[config.mk]
export PLATFORM = asap7
export DESIGN_NAME = ahb_burst_traffic_gen_flat
export DESIGN_NICKNAME = d
export VERILOG_FILES = /design/src/rtl/ahb_burst_traffic_gen_if.sv /design/src/rtl/ahb_burst_traffic_gen.sv /design/src/flat_wrapper.sv
export SDC_FILE = /design/constraint.sdc
export NUM_CORES = 1
export LEC_CHECK = 0
export BUFFER_PORTS_ARGS = -buffer_cell BUFx2_ASAP7_75t_R
export CORE_UTILIZATION = 58
export CORNER = TC
export CTS_BUF_LIST = BUFx8_ASAP7_75t_R
export CTS_CLUSTER_SIZE = 24
export DETAILED_ROUTE_END_ITERATION = 7
export GPL_ROUTABILITY_DRIVEN = 0
export PLACE_DENSITY = 0.89
export SLEW_MARGIN = 20
export SYNTH_ARGS = -nofsm -noshare
export SYNTH_HDL_FRONTEND = slang
export SYNTH_SLANG_ARGS = --single-unit
[constraint.sdc]
# times in ps, capacitances in fF
create_clock -name Hclk -period 710 [get_ports Hclk]
set_clock_uncertainty 15 [all_clocks]
set_input_delay 106.5 -clock Hclk [delete_from_list [all_inputs] [get_ports Hclk]]
set_output_delay 106.5 -clock Hclk [all_outputs]
set_load 1 [all_outputs]
[src/rtl/ahb_burst_traffic_gen_if.sv]
// AHB-Lite bus bundle between the burst traffic generator (master) and the bridge (slave).
interface ahb_burst_traffic_gen_if #(
    parameter int unsigned ADDR_W = 32,
    parameter int unsigned DATA_W = 32
);
    logic              Hreadyin;
    logic [DATA_W-1:0] Hrdata;
    logic [1:0]        Hresp;
    logic              Hwrite;
    logic [1:0]        Htrans;
    logic [ADDR_W-1:0] Haddr;
    logic [DATA_W-1:0] Hwdata;

    modport master (
        input  Hreadyin, Hrdata, Hresp,
        output Hwrite, Htrans, Haddr, Hwdata
    );

    modport slave (
        output Hreadyin, Hrdata, Hresp,
        input  Hwrite, Htrans, Haddr, Hwdata
    );
endinterface

[src/rtl/ahb_burst_traffic_gen.sv]
// AHB-Lite master issuing an INCR write burst and/or read-back burst with data self-check.
module ahb_burst_traffic_gen #(
    parameter int unsigned       ADDR_W    = 32,
    parameter int unsigned       DATA_W    = 32,
    parameter int unsigned       BURST_LEN = 4,
    parameter logic [ADDR_W-1:0] BASE_ADDR = ADDR_W'(32'h8000_0000)
) (
    input  logic              Hclk,
    input  logic              Hreset,
    input  logic              start,
    input  logic [1:0]        mode,
    input  logic [DATA_W-1:0] seed,
    output logic              busy,
    output logic              done,
    output logic [7:0]        err_count,
    output logic              resp_err,
    ahb_burst_traffic_gen_if.master bus
);

    localparam logic [1:0]        TR_IDLE   = 2'b00;
    localparam logic [1:0]        TR_NONSEQ = 2'b10;
    localparam logic [1:0]        TR_SEQ    = 2'b11;
    localparam logic [1:0]        RESP_ERR  = 2'b01;
    localparam logic [ADDR_W-1:0] ADDR_STEP = ADDR_W'(DATA_W / 8);
    localparam logic [7:0]        LAST_IDX  = 8'(BURST_LEN - 1);

    typedef enum logic [2:0] {
        S_IDLE,
        S_WR,
        S_WR_TAIL,
        S_RD,
        S_RD_TAIL,
        S_FIN
    } state_t;

    state_t            state;
    logic [DATA_W-1:0] seed_r;
    logic              wr_only;
    logic [7:0]        addr_idx;
    logic [7:0]        data_idx;
    logic              data_active;

    logic              addr_ok;
    logic              data_ok;
    logic              resp_error;
    logic              rd_mismatch;
    logic [DATA_W-1:0] expected;

    function automatic logic [7:0] sat_inc(input logic [7:0] v);
        return (v == 8'hFF) ? v : v + 8'd1;
    endfunction

    // Bus-phase qualifiers and read-data check for the beat currently in its data phase.
    always_comb begin
        addr_ok     = (bus.Htrans != TR_IDLE) && bus.Hreadyin;
        data_ok     = data_active && bus.Hreadyin;
        resp_error  = data_active && (bus.Hresp == RESP_ERR);
        expected    = seed_r + DATA_W'(data_idx);
        rd_mismatch = data_ok && ((state == S_RD) || (state == S_RD_TAIL)) &&
                      (bus.Hrdata != expected);
    end

    // Sequencer: drives address/data phases, tracks the outstanding data phase and status.
    always_ff @(posedge Hclk) begin
        if (Hreset) begin
            state       <= S_IDLE;
            seed_r      <= '0;
            wr_only     <= 1'b0;
            addr_idx    <= '0;
            data_idx    <= '0;
            data_active <= 1'b0;
            bus.Htrans  <= TR_IDLE;
            bus.Hwrite  <= 1'b0;
            bus.Haddr   <= '0;
            bus.Hwdata  <= '0;
            busy        <= 1'b0;
            done        <= 1'b0;
            err_count   <= '0;
            resp_err    <= 1'b0;
        end else begin
            case (state)
                S_IDLE: begin
                    if (start) begin
                        seed_r      <= seed;
                        wr_only     <= (mode == 2'b01);
                        err_count   <= '0;
                        resp_err    <= 1'b0;
                        busy        <= 1'b1;
                        addr_idx    <= '0;
                        data_active <= 1'b0;
                        bus.Htrans  <= TR_NONSEQ;
                        bus.Haddr   <= BASE_ADDR;
                        bus.Hwrite  <= (mode != 2'b10);
                        state       <= (mode == 2'b10) ? S_RD : S_WR;
                    end
                end

                S_WR, S_WR_TAIL, S_RD, S_RD_TAIL: begin
                    if (resp_error) begin
                        // An ERROR response abandons everything still in flight.
                        err_count   <= sat_inc(err_count);
                        resp_err    <= 1'b1;
                        bus.Htrans  <= TR_IDLE;
                        data_active <= 1'b0;
                        done        <= 1'b1;
                        state       <= S_FIN;
                    end else begin
                        if (rd_mismatch) begin
                            err_count <= sat_inc(err_count);
                        end
                        if (data_ok) begin
                            data_active <= 1'b0;
                        end
                        // A newly accepted address opens the next data phase, overriding the retire above.
                        if (addr_ok) begin
                            data_active <= 1'b1;
                            data_idx    <= addr_idx;
                            if (bus.Hwrite) begin
                                bus.Hwdata <= seed_r + DATA_W'(addr_idx);
                            end
                            if (addr_idx == LAST_IDX) begin
                                bus.Htrans <= TR_IDLE;
                                state      <= (state == S_WR) ? S_WR_TAIL : S_RD_TAIL;
                            end else begin
                                bus.Htrans <= TR_SEQ;
                                bus.Haddr  <= bus.Haddr + ADDR_STEP;
                                addr_idx   <= addr_idx + 8'd1;
                            end
                        end
                        if ((state == S_WR_TAIL) && data_ok) begin
                            if (wr_only) begin
                                done  <= 1'b1;
                                state <= S_FIN;
                            end else begin
                                bus.Htrans <= TR_NONSEQ;
                                bus.Haddr  <= BASE_ADDR;
                                bus.Hwrite <= 1'b0;
                                addr_idx   <= '0;
                                state      <= S_RD;
                            end
                        end
                        if ((state == S_RD_TAIL) && data_ok) begin
                            done  <= 1'b1;
                            state <= S_FIN;
                        end
                    end
                end

                S_FIN: begin
                    done  <= 1'b0;
                    busy  <= 1'b0;
                    state <= S_IDLE;
                end

                default: begin
                    state <= S_IDLE;
                end
            endcase
        end
    end

endmodule

[src/flat_wrapper.sv]
// flat-port wrapper written by rule: the top's interface ports become plain ports
module ahb_burst_traffic_gen_flat 
#(
    parameter int unsigned       ADDR_W    = 32,
    parameter int unsigned       DATA_W    = 32,
    parameter int unsigned       BURST_LEN = 4,
    parameter logic [ADDR_W-1:0] BASE_ADDR = ADDR_W'(32'h8000_0000)
)
  (Hclk, Hreset, start, mode, seed, busy, done, err_count, resp_err, bus_Hreadyin, bus_Hrdata, bus_Hresp, bus_Hwrite, bus_Htrans, bus_Haddr, bus_Hwdata);
  ahb_burst_traffic_gen_if #(.ADDR_W(ADDR_W), .DATA_W(DATA_W)) bus_i ();
  input  logic Hclk;
  input  logic Hreset;
  input  logic start;
  input  logic [1:0] mode;
  input  logic [DATA_W-1:0] seed;
  output logic busy;
  output logic done;
  output logic [7:0] err_count;
  output logic resp_err;
  input wire logic [$bits(bus_i.Hreadyin)-1:0] bus_Hreadyin;
  input wire logic [$bits(bus_i.Hrdata)-1:0] bus_Hrdata;
  input wire logic [$bits(bus_i.Hresp)-1:0] bus_Hresp;
  output wire logic [$bits(bus_i.Hwrite)-1:0] bus_Hwrite;
  output wire logic [$bits(bus_i.Htrans)-1:0] bus_Htrans;
  output wire logic [$bits(bus_i.Haddr)-1:0] bus_Haddr;
  output wire logic [$bits(bus_i.Hwdata)-1:0] bus_Hwdata;
  assign bus_i.Hreadyin = bus_Hreadyin;
  assign bus_i.Hrdata = bus_Hrdata;
  assign bus_i.Hresp = bus_Hresp;
  assign bus_Hwrite = bus_i.Hwrite;
  assign bus_Htrans = bus_i.Htrans;
  assign bus_Haddr = bus_i.Haddr;
  assign bus_Hwdata = bus_i.Hwdata;
  ahb_burst_traffic_gen #(.ADDR_W(ADDR_W), .DATA_W(DATA_W), .BURST_LEN(BURST_LEN), .BASE_ADDR(BASE_ADDR)) u_core (.Hclk(Hclk), .Hreset(Hreset), .start(start), .mode(mode), .seed(seed), .busy(busy), .done(done), .err_count(err_count), .resp_err(resp_err), .bus(bus_i));
endmodule
# Word level (Yosys, flattened, before mapping)
# Cells that the tools add are included.
[totals]
register_bits = 131
inputBits = 72
output_inout_bits = 78
elab_cells = 123
[op_classes]
add_sub_neg = 5
n_eq_ne = 23
mux = 54
n_bitwise = 1
n_reduce_logical = 26
[ops]
columns = ["op", "count"]
rows = [
  ["32-bit 2-to-1 mux", 6],
  ["8-bit 2-to-1 mux", 9],
  ["32-bit by 8-bit adder with 32-bit output", 2],
  ["32-bit case mux with 2 select lines", 1],
  ["32-bit by 3-bit adder with 32-bit output, second input constant", 1],
  ["32-bit inequality test", 1],
  ["8-bit case mux with 2 select lines", 2],
  ["3-bit 2-to-1 mux", 8],
  ["3-bit AND reduction", 7],
  ["8-bit by 1-bit adder with 8-bit output, second input constant", 2],
  ["1-bit 2-to-1 mux", 14],
  ["2-bit 2-to-1 mux", 7],
  ["4-bit by 1-bit inequality test with 1-bit output, second input constant", 3],
  ["5-bit by 1-bit inequality test with 1-bit output, second input constant", 2],
  ["1-bit case mux with 2 select lines", 5],
  ["8-bit by 2-bit equality test with 1-bit output, second input constant", 1],
  ["8-bit equality test, second input constant", 1],
  ["2-bit inequality test, second input constant", 4],
  ["2-bit nonzero test", 4],
  ["1-bit logical AND", 7],
  ["3-bit by 2-bit equality test with 1-bit output, second input constant", 2],
  ["3-bit equality test, second input constant", 2],
  ["3-bit case mux with 2 select lines", 1],
  ["2-bit AND reduction", 3],
  ["other kinds (12)", 14],
]

# Logic depth before layout (Yosys ltp)
# Gate-level depths: netlist of the first run.
[logic_depth]
ltp_word = 8
ltp_mapped = 18
ltp_nobuf = 17

# Least setup slack after synthesis of the first run
# No wires, ideal clock.
[synth_timing]
path_kind = "register to register"
startpoint = "reg u_core.seed_r[0]"
endpoint = "reg, netlist name u_core.bus.Hwdata[31]"
setup_time_ps = 6.8
arrival_ps = 567.1
path_slack_ps = 121.1
path_stages_with_launch = 19
synth_period_minus_slack_ps = 588.9
cell_sequence = "DFFHQNx1 -> BUFx2 -> NOR2x1 -> FAx1 -> INVx1 -> FAx1 -> MAJx2 -> MAJx2 -> MAJx2 -> MAJx2 -> INVx1 -> FAx1 -> OR3x1 -> OR3x1 -> OR3x1 -> OR2x2 -> NOR2x1 -> XNOR2x2 -> OA211x2"
[synth_via]
elab_chain_cells = 1
[synth_rtl]
columns = ["item", "line_no", "text"]
rows = [
  ["from (decl)", "ahb_burst_traffic_gen.sv:37", "logic [DATA_W-1:0] seed_r;"],
  ["from (signal assigned)", "ahb_burst_traffic_gen.sv:67", "seed_r <= '0;"],
  ["from (signal assigned)", "ahb_burst_traffic_gen.sv:84", "seed_r <= seed;"],
  ["32-bit by 8-bit adder with 32-bit output", "ahb_burst_traffic_gen.sv:119", "bus.Hwdata <= seed_r + DATA_W'(addr_idx);"],
]
# Every way passes these cells.
# A chain may end at the register's enable or synchronous reset.

# Final worst setup path of the first run
[layout_timing]
startpoint = "reg u_core.seed_r[0]"
endpoint = "reg, netlist name u_core.bus.Hwdata[31]"
[layout_via]
elab_chain_cells = 1
[layout_rtl]
columns = ["item", "line_no"]
rows = [
  ["32-bit by 8-bit adder with 32-bit output", "ahb_burst_traffic_gen.sv:119"],
]
# Every way passes these cells.

==> impl_metrics.env, run 1 <==
export IMPL_status="complete, no violations"
export IMPL_dieArea_um2=263.7
export IMPL_hold_viol_final=0
export IMPL_cp_depth=17
export IMPL_ys_warn_count=1
export IMPL_fin_crit_ps=629.3
export IMPL_combPwrFrac=0.423
export IMPL_syn_inst=938
export IMPL_grt_max_degree=87
export IMPL_setup_worst_path_end_class="register"
export IMPL_slowest_stage="DFFHQNx1"
export IMPL_ys_ff_latch=129
export IMPL_async_flop_share=0
export IMPL_areaGrowthSynthToFinish_pct=13.12
export IMPL_fin_tns_setup_ps=0
export IMPL_port_buffers=147
export IMPL_core_um2=199.4
export IMPL_postLayoutCoreUtil=0.6671
export IMPL_cts_resized=0
export IMPL_worstSetupPathType="register to register"
export IMPL_cts_setup_buffers=0
export IMPL_vdd_drop_max_mv=2.674
export IMPL_fin_area_um2=133.0
export IMPL_grt_pass1_vias=8115
export IMPL_ff2ff_path_depth=17
export IMPL_total_leakage_power_nw=121.1
export IMPL_cp_max_fo=6
export IMPL_max_cap_violations=0
export IMPL_fmax_ghz=1.589
export IMPL_crit_start="u_core.seed_r[0]$_SDFFE_PP0P_"
export IMPL_max_slew_margin_rel=0.2827
export IMPL_clock_power_share=0.215
export IMPL_cts_root_buffer="BUFx8"
export IMPL_routedWlPerCell_um=2.111
export IMPL_p_sw_mw=0.3590
export IMPL_synth_area_um2=117.6
export IMPL_slew_viol_final=0
export IMPL_drive_above_1_share=0.4396
export IMPL_synth_flop_cell="DFFHQNx1"
export IMPL_drcViolationCount=0
export IMPL_grt_use_total=0.1117
export IMPL_r2r_slack_ps=81
export IMPL_cts_tree="done"
export IMPL_cp_required_ps=753
export IMPL_crit_end="u_core.bus.Hwdata[31]$_SDFFE_PP0P_"
export IMPL_p_per_area_mw_per_mm2=7068
export IMPL_cts_hold_buf=0
export IMPL_htree_levels=4
export IMPL_avgSynthCellArea_um2=0.1254
export IMPL_clock_latency_ps=65
export IMPL_initialDrtViolationCount=286
export IMPL_num_vias=8732
export IMPL_die_w_um=16.24
export IMPL_arrival_ps=672
export IMPL_critPathMaxStageDelay_ps=77
export IMPL_drtPass1Iterations=4
export IMPL_hpwlAfterDp_um=1858
export IMPL_clock_path_buffers=2
export IMPL_clk_pin_slew_ps=18
export IMPL_yosysSeqAreaShare=0.3199
export IMPL_synth_cell_type_count=43
export IMPL_grt_ovfl_total=0
export IMPL_die_y_um=16.24
export IMPL_rsz0062_at_grt="false"
export IMPL_finalCritPeriodShare=0.8863
export IMPL_hold_class="register to register"
export IMPL_start_util=0.5897
export IMPL_viasPerCell=7.502
export IMPL_cp_num_buf_inv=2
export IMPL_setup_viol_count_final=0
export IMPL_cts_buffers=17
export IMPL_path_delay_family="adder cells"
export IMPL_io_pins=150
export IMPL_regToRegStartpoint="u_core.seed_r[0]$_SDFFE_PP0P_"
export IMPL_cp_common_cell="MAJx2"
export IMPL_cp_start_kind="register"
export IMPL_clock_sinks=129
export IMPL_rows=52
export IMPL_cp_cell_sequence="NOR2x1, FAx1, INVx1, FAx1, MAJx2, MAJx2, MAJx2, MAJx2, INVx1, FAx1, OR3x1, OR3x1, OR3x1, OR2x2, NOR2x1, XNOR2x2, OA211x2"
export IMPL_intPower_mw=0.5810
export IMPL_grt_pass1_wl_um=3847
export IMPL_tightest_slew_ps=229.5
export IMPL_drt_wl_total_um=2457
export IMPL_rr_endpoint="u_core.bus.Hwdata[31]$_SDFFE_PP0P_"
export IMPL_drt_antenna_violating_nets=0
export IMPL_seq_power_share=0.361
export IMPL_nNetsFinal=1123
export IMPL_switching_share=0.3819
export IMPL_placed_area_um2=126.8
export IMPL_insertedDiodeCount=0
[worst min path at each step]
stage | cells past startpoint | from | slack [ps] | to
2_1_floorplan | 1 | u_core.bus.Htrans[0]$_SDFFE_PP0P_ | 41 | u_core.bus.Htrans[0]$_SDFFE_PP0P_
3_5_place_dp | 1 | u_core.bus.Htrans[0]$_SDFFE_PP0P_ | 43 | u_core.bus.Htrans[0]$_SDFFE_PP0P_
4_1_cts | 1 | u_core.bus.Htrans[0]$_SDFFE_PP0P_ | 45 | u_core.bus.Htrans[0]$_SDFFE_PP0P_
3_3_place_gp | 1 | u_core.bus.Hwdata[25]$_SDFFE_PP0P_ | 44 | u_core.bus.Hwdata[25]$_SDFFE_PP0P_
6_report | 1 | u_core.bus.Htrans[0]$_SDFFE_PP0P_ | 44 | u_core.bus.Htrans[0]$_SDFFE_PP0P_
5_1_grt | 1 | u_core.bus.Htrans[0]$_SDFFE_PP0P_ | 46 | u_core.bus.Htrans[0]$_SDFFE_PP0P_
[cells in the final DEF (no fill, tap or decap), types with 4 or more instances in the layout]
master / count
AND3x1: 31
AO32x1: 7
OR5x1: 15
DFFHQNx1: 129
BUFx8: 17
OR4x1: 38
AOI21x1: 6
AO221x1: 4
NAND2x1: 83
XNOR2x2: 64
AO21x1: 27
NOR2x1: 28
BUFx2: 147
XOR2x2: 24
OAI21x1: 22
OR3x1: 65
OR2x2: 33
INVx1: 112
OA211x2: 78
MAJx2: 12
AND2x2: 27
OA21x2: 34
INVx4: 4
FAx1: 4
[cell type report]
type	count	area (um^2)
clock inverters	15	2.756
well taps	104	3.033
inverters	113	4.957
flip-flops and latches	129	37.62
fillers	1006	66.38
multi-input cells	634	70.26
repair buffers	150	11.33
tie cells	2	0.08748
clock buffers	17	2.974
[metrics by stage]
step                cells  setup slack [ps]  hold slack (ps)  power, mW
floorplan             939             121.1            41.31     0.7092
global placement     1130             99.02            43.70     0.7362
detailed placement   1130             89.30            43.14     0.7404
CTS                  1162             79.97            44.57     0.9380
global route         1164             58.79            45.82     0.9674
finish               1164             80.70            44.36     0.9401
[registers in the layout, indices dropped and copies added (netlist names)]
register            count
u_core.bus.Hwrite       1
u_core.bus.Hwdata      32
u_core.data_active      1
u_core.seed_r          32
u_core.bus.Htrans       2
u_core.resp_err         1
u_core.busy             1
u_core.addr_idx         8
u_core.wr_only          1
u_core.err_count        8
u_core.state            3
u_core.done             1
u_core.bus.Haddr       30
u_core.data_idx         8
[cell usage after synthesis (7+ instances only)]
cell / instances / area share
DFFHQNx1: 129 / 0.32
INVx1: 113 / 0.042
NAND2x1: 83 / 0.062
OA211x2: 78 / 0.077
OR3x1: 65 / 0.048
XNOR2x2: 64 / 0.087
BUFx2: 54 / 0.033
OR4x1: 38 / 0.033
OA21x2: 34 / 0.030
OR2x2: 33 / 0.025
AND3x1: 31 / 0.023
NOR2x1: 28 / 0.021
AND2x2: 27 / 0.020
AO21x1: 27 / 0.020
XOR2x2: 24 / 0.033
OAI21x1: 22 / 0.022
OR5x1: 15 / 0.015
MAJx2: 12 / 0.013
AO32x1: 7 / 0.0069
[metal layers]
layer  track usage  share of wire  up-vias  wire [um]
M2          0.2467           0.35     4594        863
M4         0.03885           0.12      115        295
M5         0.03087          0.039        0         95
M3          0.2265           0.49      608       1202
M1               -              -     3415          -
M6               0              0        0          0
M7               0              0        -          0
[cells by family (layout without fill, tap and decap cells)]
| group | Yosys count | after routing | synth area share |
|---|---|---|---|
| buf+inv | 174 | 295 | 0.08221 |
| compound gates | 194 | 194 | 0.1906 |
| simple gates | 333 | 333 | 0.2621 |
| other cells | 1 | 2 | 0.0003720 |
| flops | 129 | 129 | 0.3199 |
| xor+xnor | 91 | 91 | 0.1245 |
| fa+ha+maj | 16 | 16 | 0.02033 |
[power by group through the flow]
stage	logic (mW)	registers, mW	clock network [mW]
2_1_floorplan	0.400	0.309	0
3_3_place_gp	0.390	0.346	0
3_5_place_dp	0.394	0.347	0
4_1_cts	0.396	0.339	0.203
5_1_grt	0.415	0.342	0.210
6_report	0.398	0.340	0.202
[worst reg2reg max path, delay by kind of cell (launching register included)]
family                     cells  stage delay [ps]
DFF                            1               77
and+or+nand+nor                6              212
xor gates and xnor gates       1               35
adders and majority gates      7              219
buffers and inverters          2               35
AOI/OAI and AO/OA              1               30
Note: power is estimated with default switching activity, not from simulation.
==> inputs of run 2 (changes only) <==
--- a/config.mk
+++ b/config.mk
@@ -6,6 +6,7 @@
 export NUM_CORES = 1
 export LEC_CHECK = 0
 export BUFFER_PORTS_ARGS = -buffer_cell BUFx2_ASAP7_75t_R
+export CORE_ASPECT_RATIO = 0.8
 export CORE_UTILIZATION = 58
 export CORNER = TC
 export CTS_BUF_LIST = BUFx8_ASAP7_75t_R
==> run 2 against run 1 <==
Via count increased by 3.9%. Count of clock-buffer cells in the layout rose by 2. Global-route usage rose by 0.75 points. Final area decreased by 1.1%. Sequential share of layout area is 0.31 points higher. Clock power shrank 5%.
==> impl_metrics.env, run 2 (same netlist as run 1, synthesis figures left out) <==
export IMPL_final_cell_mix="BUFx2 (147), DFFHQNx1 (129), INVx1 (114), NAND2x1 (83), OA211x2 (78)"
export IMPL_fin_crit_ps=636.3
export IMPL_die_w_um=17.92
export IMPL_htree_levels=4
export IMPL_clk_pin_slew_ps=17
export IMPL_worstSetupPathType="register to register"
export IMPL_core_um2=197.2
export IMPL_drt_wl_total_um=2614
export IMPL_pre_cts_slack_ps=82.69
export IMPL_max_cap_violations=0
export IMPL_vdd_drop_max_mv=3.797
export IMPL_cts_setup_buffers=0
export IMPL_nNetsFinal=1126
export IMPL_clock_path_buffers=2
export IMPL_cts_root_buffer="BUFx8"
export IMPL_rows=46
export IMPL_arrival_ps=680
export IMPL_intPower_mw=0.5863
export IMPL_grt_pass1_vias=8181
export IMPL_p_sw_mw=0.3522
export IMPL_die_y_um=14.74
export IMPL_setup_ws_ps=73.69
export IMPL_fmax_ghz=1.572
export IMPL_drcViolationCount=0
export IMPL_clock_sinks=129
export IMPL_cts_tree="done"
export IMPL_grt_use_total=0.1192
export IMPL_cts_hold_buf=0
export IMPL_max_slew_margin_rel=0.3092
export IMPL_seq_power_share=0.366
export IMPL_p_per_area_mw_per_mm2=7134
export IMPL_cts_buffers=17
export IMPL_final_common_cell="BUFx2"
export IMPL_io_pins=150
export IMPL_drt_antenna_violating_nets=0
export IMPL_drtPass1Iterations=4
export IMPL_finalCritPeriodShare=0.8962
export IMPL_total_leakage_power_nw=121.0
export IMPL_switching_share=0.3752
export IMPL_grt_pass1_wl_um=4022
export IMPL_setup_viol_count_final=0
export IMPL_clock_latency_ps=66
export IMPL_hold_viol_final=0
export IMPL_hold_class="register to register"
export IMPL_tightest_slew_ps=221.1
export IMPL_routedWlPerCell_um=2.263
export IMPL_initialDrtViolationCount=298
export IMPL_grt_max_degree=87
export IMPL_viasPerCell=7.856
export IMPL_grt_ovfl_total=0
export IMPL_hpwlAfterDp_um=1933
export IMPL_slew_viol_final=0
export IMPL_drive_above_1_share=0.4393
export IMPL_start_util=0.5963
export IMPL_setup_worst_path_end_class="register"
export IMPL_insertedDiodeCount=0
export IMPL_total_power_mw=0.9386
export IMPL_port_buffers=147
export IMPL_largest_registers="u_core.bus.Hwdata (32), u_core.seed_r (32), u_core.bus.Haddr (30)"
export IMPL_cp_required_ps=754
export IMPL_fin_tns_setup_ps=0
export IMPL_dieArea_um2=264.0
export IMPL_rsz0062_at_grt="false"
export IMPL_cp_start_kind="register"
export IMPL_status="complete, no violations"
export IMPL_cp_max_fo=6
export IMPL_clock_power_share=0.203
export IMPL_areaGrowthSynthToFinish_pct=11.89
export IMPL_combPwrFrac=0.430
export IMPL_cts_resized=0
export IMPL_num_vias=9074
==> run 2: final cells by class <==
class,instances,area [um^2]
Multi-Input combinational cell,634,70.26
Fill cell,946,65.61
Sequential cell,129,37.62
Timing Repair Buffer,153,11.56
Inverter,113,4.957
Clock buffer,19,3.324
Tap cell,92,2.683
Clock inverter,13,1.079
Tie cell,2,0.08748
==> run 2: per-stage QoR <==
stage | area [um^2] | util | cells | hold slack (ps)
3_3_place_gp | 126.7 | 0.6424 | 1121 | 43.35
4_1_cts | 131.1 | 0.6647 | 1153 | 44.23
6_report | 131.6 | 0.6673 | 1155 | 44.70
5_1_grt | 131.6 | 0.6673 | 1155 | 47.48
3_5_place_dp | 126.7 | 0.6424 | 1121 | 42.75
2_1_floorplan | 117.6 | - | 939 | 41.31
==> run 2: power by group through the flow <==
stage               Combinational [mW]  Clock [mW]  Sequential [mW]
floorplan                        0.400           0            0.309
detailed placement               0.399           0            0.349
global route                     0.420       0.199            0.345
global placement                 0.396           0            0.348
CTS                              0.401       0.191            0.341
finish                           0.404       0.191            0.344
==> run 2: worst paths after layout <==
kind	slack [ps]	depth (start not counted)	end	startpoint
setup / recovery	74	17	u_core.bus.Hwdata[31]$_SDFFE_PP0P_	u_core.seed_r[0]$_SDFFE_PP0P_
setup reg to reg	74	17	u_core.bus.Hwdata[31]$_SDFFE_PP0P_	u_core.seed_r[0]$_SDFFE_PP0P_
hold / removal	45	1	u_core.bus.Hwdata[25]$_SDFFE_PP0P_	u_core.bus.Hwdata[25]$_SDFFE_PP0P_
hold reg to reg	45	1	u_core.bus.Hwdata[25]$_SDFFE_PP0P_	u_core.bus.Hwdata[25]$_SDFFE_PP0P_
==> run 2: worst max-delay path, cell delays in order (launching register included) <==
cell and delay [ps]:
DFFHQNx1 77, NOR2x1 24, FAx1 29, INVx1 22
FAx1 29, MAJx2 37, MAJx2 32, MAJx2 30
MAJx2 28, INVx1 13, FAx1 35, OR3x1 58
OR3x1 49, OR3x1 40, OR2x2 30, NOR2x1 13
XNOR2x2 36, OA211x2 30
==> run 2: metal layers <==
metal	wire length, um	track usage	up-vias
M5	96	0.03304	0
M6	0	0	0
M2	1001	0.2892	4814
M1	-	-	3420
M7	0	0	-
M3	1153	0.2151	718
M4	363	0.04696	122
==> inputs of run 3 (changes only) <==
--- a/config.mk
+++ b/config.mk
@@ -5,6 +5,7 @@
 export SDC_FILE = /design/constraint.sdc
 export NUM_CORES = 1
 export LEC_CHECK = 0
+export ABC_AREA = 1
 export BUFFER_PORTS_ARGS = -buffer_cell BUFx2_ASAP7_75t_R
 export CORE_ASPECT_RATIO = 0.8
 export CORE_UTILIZATION = 58
@@ -13,7 +14,7 @@
 export CTS_CLUSTER_SIZE = 24
 export DETAILED_ROUTE_END_ITERATION = 7
 export GPL_ROUTABILITY_DRIVEN = 0
-export PLACE_DENSITY = 0.89
+export PLACE_DENSITY = 0.88
 export SLEW_MARGIN = 20
 export SYNTH_ARGS = -nofsm -noshare
 export SYNTH_HDL_FRONTEND = slang
==> run 3 against run 2 <==
Synthesized cell count up 21%. Register-to-register slack better by 66 ps. First-iteration DRC count fell by 16%. Critical path type unchanged. Largest cell class unchanged. Largest power group unchanged.
==> impl_metrics.env, run 3 <==
export IMPL_fmax_ghz=1.752
export IMPL_setup_worst_path_end_class="register"
export IMPL_htree_levels=4
export IMPL_clock_path_buffers=2
export IMPL_slew_viol_final=0
export IMPL_finalCritPeriodShare=0.8039
export IMPL_setup_ws_ps=139.2
export IMPL_setup_viol_count_final=0
export IMPL_hold_viol_final=0
export IMPL_grt_max_degree=69
export IMPL_num_vias=10250
export IMPL_start_util=0.5884
export IMPL_rows=50
export IMPL_yosysSeqAreaShare=0.2775
export IMPL_cts_root_buffer="BUFx8"
export IMPL_hpwlAfterDp_um=2385
export IMPL_status="complete, no violations"
export IMPL_cp_max_fo=6
export IMPL_die_y_um=15.67
export IMPL_synth_top_area_cell="DFFHQNx1"
export IMPL_largest_registers="u_core.bus.Hwdata (32), u_core.seed_r (32), u_core.bus.Haddr (30)"
export IMPL_initialDrtViolationCount=251
export IMPL_grt_ovfl_total=0
export IMPL_synth_flop_cell="DFFHQNx1"
export IMPL_dieArea_um2=299.2
export IMPL_yosys_top_cells_area="DFFHQNx1 (28%), OA21x2 (9.1%), XOR2x2 (6.6%)"
export IMPL_tightest_slew_ps=190.8
export IMPL_viasPerCell=7.429
export IMPL_synth_top_area_frac=0.2775
export IMPL_postLayoutCoreUtil=0.6537
export IMPL_ys_ff_latch=129
export IMPL_cts_setup_buffers=0
export IMPL_synth_commonest_cells="INVx1 (191), DFFHQNx1 (129), OA21x2 (121), NOR2x1 (93), NAND2x1 (75)"
export IMPL_grt_use_total=0.1232
export IMPL_fin_crit_ps=570.8
export IMPL_avgSynthCellArea_um2=0.1191
export IMPL_async_flop_share=0
export IMPL_cts_buffers=17
export IMPL_worstSetupPathType="register to register"
export IMPL_final_common_cell="INVx1"
export IMPL_synth_xor_xnor_area_share=0.1140
export IMPL_drive_above_1_share=0.3925
export IMPL_p_per_area_mw_per_mm2=7096
export IMPL_total_leakage_power_nw=135.4
export IMPL_max_slew_margin_rel=0.4037
export IMPL_grt_pass1_vias=9417
export IMPL_synth_comb_area_leader="simple AND/OR/NAND/NOR gates"
export IMPL_final_cell_mix="INVx1 (191), BUFx2 (147), DFFHQNx1 (129), OA21x2 (121), NOR2x1 (93)"
export IMPL_arrival_ps=609
export IMPL_core_um2=230.4
export IMPL_pre_cts_slack_ps=138.4
export IMPL_routedWlPerCell_um=2.178
export IMPL_fillers=1210
export IMPL_drt_wl_total_um=3003
export IMPL_yosys_area_share_simple=0.2719
export IMPL_cts_hold_buf=0
export IMPL_io_pins=150
export IMPL_clk_pin_slew_ps=17
export IMPL_grt_pass1_wl_um=4700
export IMPL_insertedDiodeCount=0
export IMPL_cts_resized=0
export IMPL_max_cap_violations=0
export IMPL_drtPass1Iterations=4
export IMPL_clock_latency_ps=66
export IMPL_cp_start_kind="register"
export IMPL_drcViolationCount=0
export IMPL_synth_cell_type_count=41
export IMPL_vdd_drop_max_mv=2.972
export IMPL_port_buffers=147
export IMPL_nNetsFinal=1342
export IMPL_cts_tree="done"
export IMPL_fin_tns_setup_ps=0
export IMPL_rsz0062_at_grt="false"
export IMPL_syn_inst=1138
export IMPL_cp_required_ps=748
export IMPL_synthMostInstantiatedCell="INVx1"
export IMPL_drt_antenna_violating_nets=0
export IMPL_areaGrowthSynthToFinish_pct=11.09
export IMPL_hold_class="register to register"
export IMPL_synth_compound_area_frac=0.2355
export IMPL_synth_area_um2=135.6
export IMPL_synthAdderAreaFrac=0.006992
export IMPL_ys_warn_count=1
export IMPL_clock_sinks=129
export IMPL_die_w_um=19.09
## run 3: cell count changes in the layout (fill, tap and decap cells not counted), sizes merged, moves of 43 or more
cell / delta
AOI21: +43
INV: +84
NOR2: +81
OA21: +87
OA211: -55
OR3: -54
## run 3: final timing paths
check	start	endpoint	slack [ps]	cells after the start
min	u_core.bus.Hwdata[7]$_SDFFE_PP0P_	u_core.bus.Hwdata[7]$_SDFFE_PP0P_	39	1
max reg2reg	u_core.seed_r[0]$_SDFFE_PP0P_	u_core.bus.Hwdata[30]$_SDFFE_PP0P_	139	18
max	u_core.seed_r[0]$_SDFFE_PP0P_	u_core.bus.Hwdata[30]$_SDFFE_PP0P_	139	18
min reg2reg	u_core.bus.Hwdata[7]$_SDFFE_PP0P_	u_core.bus.Hwdata[7]$_SDFFE_PP0P_	39	1
## run 3: critical path: stages, from the launching register on
cell and delay (ps):
DFFHQNx1 85, NOR2x1 30, FAx1 37, INVx1 21, FAx1 24, INVx1 19
AO221x1 31, OA21x2 20, AND2x2 20, AO21x1 24, FAx1 34, NOR2x1 34
AND2x2 38, AND2x2 29, NAND2x1 18, NOR2x1 20, NAND2x1 16, XOR2x2 25
OA21x2 21
## run 3: report_power, final
| group | internal (mW) | total [mW] | switching (mW) |
|---|---|---|---|
| Sequential | 0.283 | 0.335 | 0.0524 |
| Clock | 0.101 | 0.199 | 0.0981 |
| Combinational | 0.244 | 0.535 | 0.290 |
| Total | 0.628 | 1.07 | 0.441 |
## run 3: layer usage
| layer | wire (um) | part of all wire | up-vias | GRT usage |
|---|---|---|---|---|
| M1 | - | - | 3908 | - |
| M2 | 1143 | 0.38 | 5405 | 0.3041 |
| M3 | 1303 | 0.43 | 799 | 0.2162 |
| M4 | 460 | 0.15 | 131 | 0.05570 |
| M5 | 95 | 0.032 | 2 | 0.02918 |
| M6 | 0 | 0 | 0 | 0 |
| M7 | 0 | 0 | - | 0 |
## run 3: logic make-up (layout without fill, tap and decap cells)
family                   Yosys count  after routing
other                              1              2
adder cells (fa/ha/maj)            5              5
flip-flops                       129            129
AO/OA/AOI/OAI                    298            298
XOR/XNOR                          96             96
AND/OR/NAND/NOR                  367            367
buffers and inverters            242            382
## run 3: metrics by stage
stage	std cells	hold slack [ps]	power [mW]	area, um^2
2_1_floorplan	1139	36.38	0.8266	135.6
3_3_place_gp	1347	37.78	0.8658	145.8
3_5_place_dp	1347	39.05	0.8733	145.8
4_1_cts	1379	39.16	1.067	150.6
5_1_grt	1379	42.00	1.103	150.6
6_report	1379	39.35	1.069	150.6
## run 3: layout make-up
type,count,area [um^2],share of cell area
multi-input combinational,766,85.18,0.5656
sequential,129,37.62,0.2498
timing repair buffer,152,11.15,0.07407
inverter,198,8.835,0.05868
clock buffer,19,3.324,0.02208
tap,100,2.916,0.01936
clock inverter,13,1.473,0.009779
tie,2,0.08748,0.0005809
